## src/rtl/sar_pkg.sv

```systemverilog
// rtl/sar_pkg.sv - shared types, defaults and width helpers for the SAR controller
package sar_pkg;

    typedef enum logic [2:0] {
        IDLE,
        SAMPLE,
        COMP_HI,
        COMP_LO,
        DONE
    } sar_state_t;

    localparam int SAR_N_DEF          = 8;
    localparam int SAR_SAMPLE_CYC_DEF = 2;
    localparam int SAR_COMP_CYC_DEF   = 2;

    function automatic int cnt_width(input int sample_cyc, input int comp_cyc);
        int m;
        m = (sample_cyc > comp_cyc) ? sample_cyc : comp_cyc;
        return $clog2(m + 1);
    endfunction

    function automatic int idx_width(input int n);
        return $clog2(n);
    endfunction

    localparam int SAR_CNT_W = cnt_width(SAR_SAMPLE_CYC_DEF, SAR_COMP_CYC_DEF);
    localparam int SAR_IDX_W = idx_width(SAR_N_DEF);

endpackage

```

## src/rtl/sar_reg.sv

```systemverilog
// rtl/sar_reg.sv - successive-approximation register: keeps/clears the trial bit and arms the next one
module sar_reg
    import sar_pkg::*;
#(
    parameter int N     = SAR_N_DEF,
    parameter int IDX_W = SAR_IDX_W
) (
    input  logic             clk,
    input  logic             rstn,
    input  logic             init,
    input  logic             decide,
    input  logic             d,
    input  logic [IDX_W-1:0] idx,
    output logic [N-1:0]     code
);

    logic [N-1:0] code_d;
    logic [N-1:0] code_q;

    always_comb begin
        code_d = code_q;
        if (init) begin
            code_d = {1'b1, {(N-1){1'b0}}};
        end else if (decide) begin
            code_d[idx] = d;
            if (idx != '0) begin
                code_d[idx - 1'b1] = 1'b1;
            end
        end
    end

    always_ff @(posedge clk or negedge rstn) begin
        if (!rstn) begin
            code_q <= '0;
        end else begin
            code_q <= code_d;
        end
    end

    assign code = code_q;

endmodule

```

## src/rtl/sar_ctrl.sv

```systemverilog
// rtl/sar_ctrl.sv - SAR ADC conversion sequencer: sample/hold, comparator clocking, result capture
module sar_ctrl
    import sar_pkg::*;
#(
    parameter int N          = SAR_N_DEF,
    parameter int SAMPLE_CYC = SAR_SAMPLE_CYC_DEF,
    parameter int COMP_CYC   = SAR_COMP_CYC_DEF
) (
    input  logic         clk,
    input  logic         rstn,
    input  logic         start,
    input  logic         abort,
    input  logic         comp_dout,
    input  logic         comp_doutb,
    output logic         sample,
    output logic         comp_clk,
    output logic [N-1:0] dac_code,
    output logic [N-1:0] dout,
    output logic         done,
    output logic         busy,
    output logic         meta_err
);

    localparam int CNT_W = cnt_width(SAMPLE_CYC, COMP_CYC);
    localparam int IDX_W = idx_width(N);
    localparam logic [CNT_W-1:0] SAMPLE_LAST = CNT_W'(SAMPLE_CYC - 1);
    localparam logic [CNT_W-1:0] COMP_LAST   = CNT_W'(COMP_CYC - 1);
    localparam logic [IDX_W-1:0] IDX_MSB     = IDX_W'(N - 1);

    sar_state_t       state_q, state_d;
    logic [CNT_W-1:0] cnt_q, cnt_d;
    logic [IDX_W-1:0] idx_q, idx_d;
    logic             sample_q, sample_d;
    logic             comp_clk_q, comp_clk_d;
    logic [N-1:0]     dout_q, dout_d;
    logic             done_q, done_d;
    logic             busy_q, busy_d;
    logic             meta_err_q, meta_err_d;

    logic             reg_init;
    logic             reg_decide;
    logic             reg_d;
    logic             tie;

    // Equal complementary outputs mean the sense amp did not regenerate; resolve as 1.
    assign tie   = (comp_dout == comp_doutb);
    assign reg_d = tie | comp_dout;

    always_comb begin
        state_d    = state_q;
        cnt_d      = cnt_q;
        idx_d      = idx_q;
        sample_d   = sample_q;
        comp_clk_d = comp_clk_q;
        dout_d     = dout_q;
        done_d     = 1'b0;
        busy_d     = busy_q;
        meta_err_d = meta_err_q;
        reg_init   = 1'b0;
        reg_decide = 1'b0;

        case (state_q)
            IDLE: begin
                if (start && !abort) begin
                    state_d    = SAMPLE;
                    busy_d     = 1'b1;
                    sample_d   = 1'b1;
                    meta_err_d = 1'b0;
                    idx_d      = IDX_MSB;
                    cnt_d      = '0;
                    reg_init   = 1'b1;
                end
            end
            SAMPLE: begin
                if (cnt_q == SAMPLE_LAST) begin
                    state_d    = COMP_HI;
                    sample_d   = 1'b0;
                    comp_clk_d = 1'b1;
                    cnt_d      = '0;
                end else begin
                    cnt_d = cnt_q + 1'b1;
                end
            end
            COMP_HI: begin
                if (cnt_q == COMP_LAST) begin
                    reg_decide = 1'b1;
                    comp_clk_d = 1'b0;
                    state_d    = COMP_LO;
                    cnt_d      = '0;
                    if (tie) begin
                        meta_err_d = 1'b1;
                    end
                end else begin
                    cnt_d = cnt_q + 1'b1;
                end
            end
            COMP_LO: begin
                if (idx_q != '0) begin
                    idx_d      = idx_q - 1'b1;
                    comp_clk_d = 1'b1;
                    state_d    = COMP_HI;
                end else begin
                    state_d = DONE;
                end
            end
            DONE: begin
                dout_d  = dac_code;
                done_d  = 1'b1;
                busy_d  = 1'b0;
                state_d = IDLE;
            end
            default: begin
                state_d = IDLE;
            end
        endcase

        // Abort overrides whatever the active state decided; the DAC code simply freezes.
        if (abort && (state_q != IDLE)) begin
            state_d    = IDLE;
            sample_d   = 1'b0;
            comp_clk_d = 1'b0;
            busy_d     = 1'b0;
            done_d     = 1'b0;
            dout_d     = dout_q;
            meta_err_d = meta_err_q;
            cnt_d      = '0;
            reg_decide = 1'b0;
        end
    end

    always_ff @(posedge clk or negedge rstn) begin
        if (!rstn) begin
            state_q    <= IDLE;
            cnt_q      <= '0;
            idx_q      <= IDX_MSB;
            sample_q   <= 1'b0;
            comp_clk_q <= 1'b0;
            dout_q     <= '0;
            done_q     <= 1'b0;
            busy_q     <= 1'b0;
            meta_err_q <= 1'b0;
        end else begin
            state_q    <= state_d;
            cnt_q      <= cnt_d;
            idx_q      <= idx_d;
            sample_q   <= sample_d;
            comp_clk_q <= comp_clk_d;
            dout_q     <= dout_d;
            done_q     <= done_d;
            busy_q     <= busy_d;
            meta_err_q <= meta_err_d;
        end
    end

    sar_reg #(
        .N     (N),
        .IDX_W (IDX_W)
    ) u_sar_reg (
        .clk    (clk),
        .rstn   (rstn),
        .init   (reg_init),
        .decide (reg_decide),
        .d      (reg_d),
        .idx    (idx_q),
        .code   (dac_code)
    );

    assign sample   = sample_q;
    assign comp_clk = comp_clk_q;
    assign dout     = dout_q;
    assign done     = done_q;
    assign busy     = busy_q;
    assign meta_err = meta_err_q;

endmodule

```

## config.mk

```make
export PLATFORM = ihp-sg13g2
export DESIGN_NAME = sar_ctrl
export DESIGN_NICKNAME = d
export VERILOG_FILES = /design/src/rtl/sar_pkg.sv /design/src/rtl/sar_reg.sv /design/src/rtl/sar_ctrl.sv
export SDC_FILE = /design/constraint.sdc
export NUM_CORES = 1
export LEC_CHECK = 0
export BUFFER_PORTS_ARGS = -buffer_cell sg13g2_buf_2
export CAP_MARGIN = 0
export CORE_MARGIN = 24
export CORE_UTILIZATION = 40
export CTS_CLUSTER_SIZE = 5
export DETAILED_ROUTE_END_ITERATION = 7
export PLACE_DENSITY = 0.71
export RECOVER_POWER = 25
export SLEW_MARGIN = 20
export SYNTH_ARGS = -nofsm -noshare
export SYNTH_HDL_FRONTEND = slang
export SYNTH_SLANG_ARGS = --single-unit
```

## constraint.sdc

```tcl
create_clock -name clk -period 1.1 [get_ports clk]
set_input_delay 0.11 -clock clk [delete_from_list [all_inputs] [get_ports clk]]
set_output_delay 0.11 -clock clk [all_outputs]
set_load 0.05 [all_outputs]
```

==> results of run 1 <==
Yosys cell counts:
cell	count
mux2_1	9
xor2_1	1
nand3_1	5
or3_1	1
inv_1	10
a22oi_1	6
buf_16	1
a21oi_1	6
nand2_1	12
nand2b_1	5
or3_2	1
a21o_2	1
nor3_1	4
nor4_2	1
nor2b_1	2
nor2_2	1
nor4_1	1
nor2b_2	1
nor2_1	10
and4_1	1
a21o_1	2
xnor2_1	1
or2_1	2
and3_1	1
buf_2	7
a221oi_1	4
nand3b_1	3
nor3_2	2
dfrbpq_1	29
o21ai_1	22
mux2_2	1
and2_1	3
nand4_1	4
or2_2	2
path summary, 6_finish.rpt:
| kind | startpoint | end | slack, ns | depth (start not counted) |
|---|---|---|---|---|
| setup reg to reg | state_q[2]$_DFFE_PN0P_ | sample$_DFFE_PN0P_ | 0.09 | 5 |
| setup / recovery | state_q[2]$_DFFE_PN0P_ | sample$_DFFE_PN0P_ | 0.09 | 5 |
| max in group asynchronous | rstn | cnt_q[0]$_DFFE_PN0P_ | 0.55 | 2 |
| hold / removal | abort | state_q[2]$_DFFE_PN0P_ | 0.09 | 2 |
| min in group asynchronous | rstn | meta_err$_DFFE_PN0P_ | 0.23 | 1 |
| hold reg to reg | meta_err$_DFFE_PN0P_ | meta_err$_DFFE_PN0P_ | 0.29 | 2 |
layer usage:
layer | up-vias | global-route usage | share of wire
Metal1 | 690 | - | -
Metal2 | 574 | 0.0999 | 0.51
Metal3 | 22 | 0.0708 | 0.47
Metal4 | 0 | 0 | 0.018
Metal5 | - | 0 | 0
placed cells by master, fill, tap and decap left out, drive strengths merged:
cell    instances
a21o            3
a21oi           6
a221oi          4
a22oi           6
and2            3
and3            1
and4            1
buf            51
dfrbpq         29
inv            13
mux2           10
nand2          12
nand2b          5
nand3           5
nand3b          3
nand4           4
nor2           11
nor2b           3
nor3            6
nor4            2
o21ai          22
or2             4
or3             2
xnor2           1
xor2            1
flip-flops by register name, indices dropped and copies added, names as in the netlist:
register	cells
busy	1
cnt_q	2
comp_clk	1
done	1
dout	8
idx_q	3
meta_err	1
sample	1
state_q	3
u_sar_reg.code	8
worst max-delay path: stages (launching register included):
cell      delay, ns
dfrbpq_1       0.23
buf_1          0.14
nor2_1         0.19
mux2_2         0.16
a22oi_1        0.07
o21ai_1        0.08
cell type report:
type                    count  area [um2]  share of cell area
clock buffers               9         131              0.0407
clock inverters             3        16.3             0.00508
inverters                  10        54.4              0.0169
multi-input cells         115        1230               0.382
flip-flops and latches     29        1420               0.442
repair buffers             42         363               0.113
through the flow:
stage	setup WS, ns	hold WS [ns]	power (uW)	std cells	area (um2)
6_report	0.0947	0.0897	2800	208	3210
5_1_grt	0.0104	0.0721	2930	208	3210
4_1_cts	0.104	0.0827	2810	208	3210
3_5_place_dp	0.110	0.279	2250	196	3070
3_3_place_gp	0.117	0.275	2250	196	3070
2_1_floorplan	0.186	0.207	2080	162	2810
power breakdown:
group,internal [uW],switching (uW)
Clock,306,251
Combinational,205,379
Sequential,1590,65.8
Total,2100,696
logic make-up (layout without fill, tap and decap cells):
group           after synthesis  count (layout)  synth area share
compound gates               41              41             0.148
xor+xnor                      2               2            0.0103
buf+inv                      18              64            0.0581
flops                        29              29             0.506
mux                          10              10            0.0652
simple gates                 62              62             0.212
==> impl_metrics.toml, run 1 <==
[sta]
tightest_slew_ns = 0.249
grt_setup_unrepaired = "no"
min_period_ns = 1.01
drv_fanout = 0
final-hold-violation-count = 0
max_freq_mhz = 995
final_max_slew_viol_count = 0
final.setup.tns_ns = 0
setup_viol = 0
clock_skew_ns = 0.00698
fin_crit_sh = 0.914
maxSlewHeadroom = 0.901

[floorplan]
die_h_um = 132
tap-cell-count = 0
coreArea_um2 = 6630
start_util = 0.424
die_w_um = 132
ios = 27
die_area_um2 = 17400
row_count = 21

[detailed_routing]
remaining_drc_errors = 0
vias_per_cell = 6.18
antenna_left = 0
avgRoutedWirePerCell_um = 24.2
wl_metal2_mm = 2.56
drt-total-wl_mm = 5.04
drtPass1Iterations = 4
via_count = 1286
metal3_length_mm = 2.39
wl_metal4_um = 92
drt_iter0_drc = 48

[synthesis]
synthTopCellsByArea = "dfrbpq_1 51%, o21ai_1 7.1%, mux2_1 5.8%"
ys_ff_latch = 29
yosys_warnings = 1
synthesis.area_um2 = 2810
synth_area_leader_cell = "dfrbpq_1"
yosysSeqAreaShare = 0.506
synth_top_area_share = 0.506
synth.avg_cell_area_um2 = 17.3
synthesis.instances = 162
syn-num-nets = 168
ys_types = 34

[clock_tree]
clk_pin_slew_worst_paths_ns = 0.04
cts_resized = 0
tritoncts = "built"
cts.sink_count = 29
cts_root_buffer = "buf_4"
htreeDepth = 3
cts-hold-fix-buffers = 0
max-clock-path-buffers = 2
cts_buffers = 9
cts_setup_buffers = 0
clock_latency_ns = 0.22

[place]
placement.io_buffers = 26
dpl.hpwl_mm = 3.94
finalWeightedCongestion = 0.505

[final_layout]
post-route-util = 0.484
fin_nets = 213
nFillCells = 391
drive_gt1_frac = 0.231
n_antenna_cell = 0
area_growth_pct = 14.3

[outcome]
outcome = "completed"

[setup_path]
arrival_ns = 1.09
path_max_fanout = 7
start_kind = "register"
end_kind = "register"
cp.required_ns = 1.19
crit_type = "register to register"

[grt]
grt_util_all_layers = 0.0419
antenna_found_initial = 0
overflow = 0
grt_pass1_vias = 1313
grt_pass1_wl_mm = 8.15
grt_max_degree = 9

[power]
power.density_nw_per_um2 = 871
p_leak_uw = 0.229
ir_worst_vdd_mv = 5.99

[hold_path]
min_path_type = "input pin to register"

[flow_run]
max_cap_viol_count = 0
Note: power is estimated with default switching activity, not from simulation.
==> run 2: changes to the inputs <==
--- a/config.mk
+++ b/config.mk
@@ -12,7 +12,6 @@
 export CTS_CLUSTER_SIZE = 5
 export DETAILED_ROUTE_END_ITERATION = 7
 export PLACE_DENSITY = 0.71
-export RECOVER_POWER = 25
 export SLEW_MARGIN = 20
 export SYNTH_ARGS = -nofsm -noshare
 export SYNTH_HDL_FRONTEND = slang
==> impl_metrics.toml, run 2 (synthesis results as in run 1) <==
[grt]
antenna_found_initial = 0
grt_max_degree = 9
grt_pass1_wl_mm = 8.15
grt_util_all_layers = 0.0419
grt_pass1_vias = 1313
overflow = 0

[floorplan]
die_h_um = 132
die_w_um = 132
coreArea_um2 = 6630
ios = 27
tap-cell-count = 0
die_area_um2 = 17400
start_util = 0.424
row_count = 21

[sta]
fin_crit_sh = 0.914
maxSlewHeadroom = 0.901
clock_skew_ns = 0.00698
setup_viol = 0
final_max_slew_viol_count = 0
tightest_slew_ns = 0.249
max_freq_mhz = 995
grt_setup_unrepaired = "no"
final.setup.tns_ns = 0
fin_ws_ns = 0.0947
min_period_ns = 1.01
final-hold-violation-count = 0
drv_fanout = 0

[setup_path]
slowest_delay_ns = 0.23
crit_type = "register to register"
slowest_stage = "dfrbpq_1"
cp.required_ns = 1.19
crit_buf_inv = 1
r2r_slack_ns = 0.09
path_cells = "buf_1 -> nor2_1 -> mux2_2 -> a22oi_1 -> o21ai_1"
crit_family = "flip-flops"
arrival_ns = 1.09
start_kind = "register"
end_kind = "register"
path_max_fanout = 7

[final_layout]
nFillCells = 392
fin_cells = 208
regArea_um2 = 1420
mostFrequentLayoutCells = "29 x dfrbpq_1, 29 x buf_2, 22 x o21ai_1"
n_antenna_cell = 0
area_growth_pct = 14.3
drive_gt1_frac = 0.236
multi_input_area_um2 = 1230
fin_nets = 213

[place]
pre_cts_slack_ns = 0.110
finalWeightedCongestion = 0.505
placement.io_buffers = 26
dpl.hpwl_mm = 3.94
place_inst = 196

[power]
power_uw = 2800
ir_worst_vdd_mv = 5.99
p_leak_uw = 0.228
power.density_nw_per_um2 = 870

[clock_tree]
cts-hold-fix-buffers = 0
cts_setup_buffers = 0
tritoncts = "built"
clock_latency_ns = 0.22
clk_pin_slew_worst_paths_ns = 0.04
cts_root_buffer = "buf_4"
cts_resized = 0
cts.sink_count = 29
max-clock-path-buffers = 2
cts_buffers = 9
htreeDepth = 3

[detailed_routing]
drt_iter0_drc = 48
avgRoutedWirePerCell_um = 24.2
remaining_drc_errors = 0
via_count = 1286
drt-total-wl_mm = 5.04
vias_per_cell = 6.18
antenna_left = 0
drtPass1Iterations = 4

[outcome]
outcome = "completed"

[hold_path]
min_path_type = "input pin to register"

[flow_run]
max_cap_viol_count = 0
==> run 2: cell count changes in the layout (fill, tap and decap cells not counted) <==
| cell | previous run | this run |
|---|---|---|
| buf_1 | 13 | 12 |
| buf_2 | 28 | 29 |
==> run 2: final timing paths <==
check	from	to	cells after the start
max in group asynchronous	rstn	cnt_q[0]$_DFFE_PN0P_	2
worst min-delay path	abort	state_q[2]$_DFFE_PN0P_	2
min in group asynchronous	rstn	meta_err$_DFFE_PN0P_	1
worst max register to register	state_q[2]$_DFFE_PN0P_	sample$_DFFE_PN0P_	5
worst min register to register	meta_err$_DFFE_PN0P_	meta_err$_DFFE_PN0P_	2
worst max-delay path	state_q[2]$_DFFE_PN0P_	sample$_DFFE_PN0P_	5
==> run 2: power breakdown <==
group,internal (uW),total [uW],switching [uW]
clock network,306,558,251
registers,1590,1650,65.9
logic,205,585,379
==> run 2: stage by stage <==
stage / hold WS, ns / util / cell area [um2]
after CTS: 0.0827 / 0.485 / 3210
after global placement: 0.275 / 0.463 / 3070
final: 0.0897 / 0.485 / 3210
after floorplan: 0.207 / - / 2810
after global routing: 0.0721 / 0.485 / 3210
after detailed placement: 0.279 / 0.463 / 3070
==> run 2: layout make-up <==
type                            count  share of cell area
Sequential cell                    29               0.442
Multi-Input combinational cell    115               0.382
Timing Repair Buffer               42               0.113
Clock buffer                        9              0.0407
Inverter                           10              0.0169
Clock inverter                      3             0.00508
==> run 2: per-layer routing <==
metal   global-route usage  vias to the layer above  wire [um]
Metal2              0.0999                      574       2560
Metal3              0.0708                       22       2390
Metal5                   0                        -          0
Metal4                   0                        0         92
Metal1                   -                      690          -
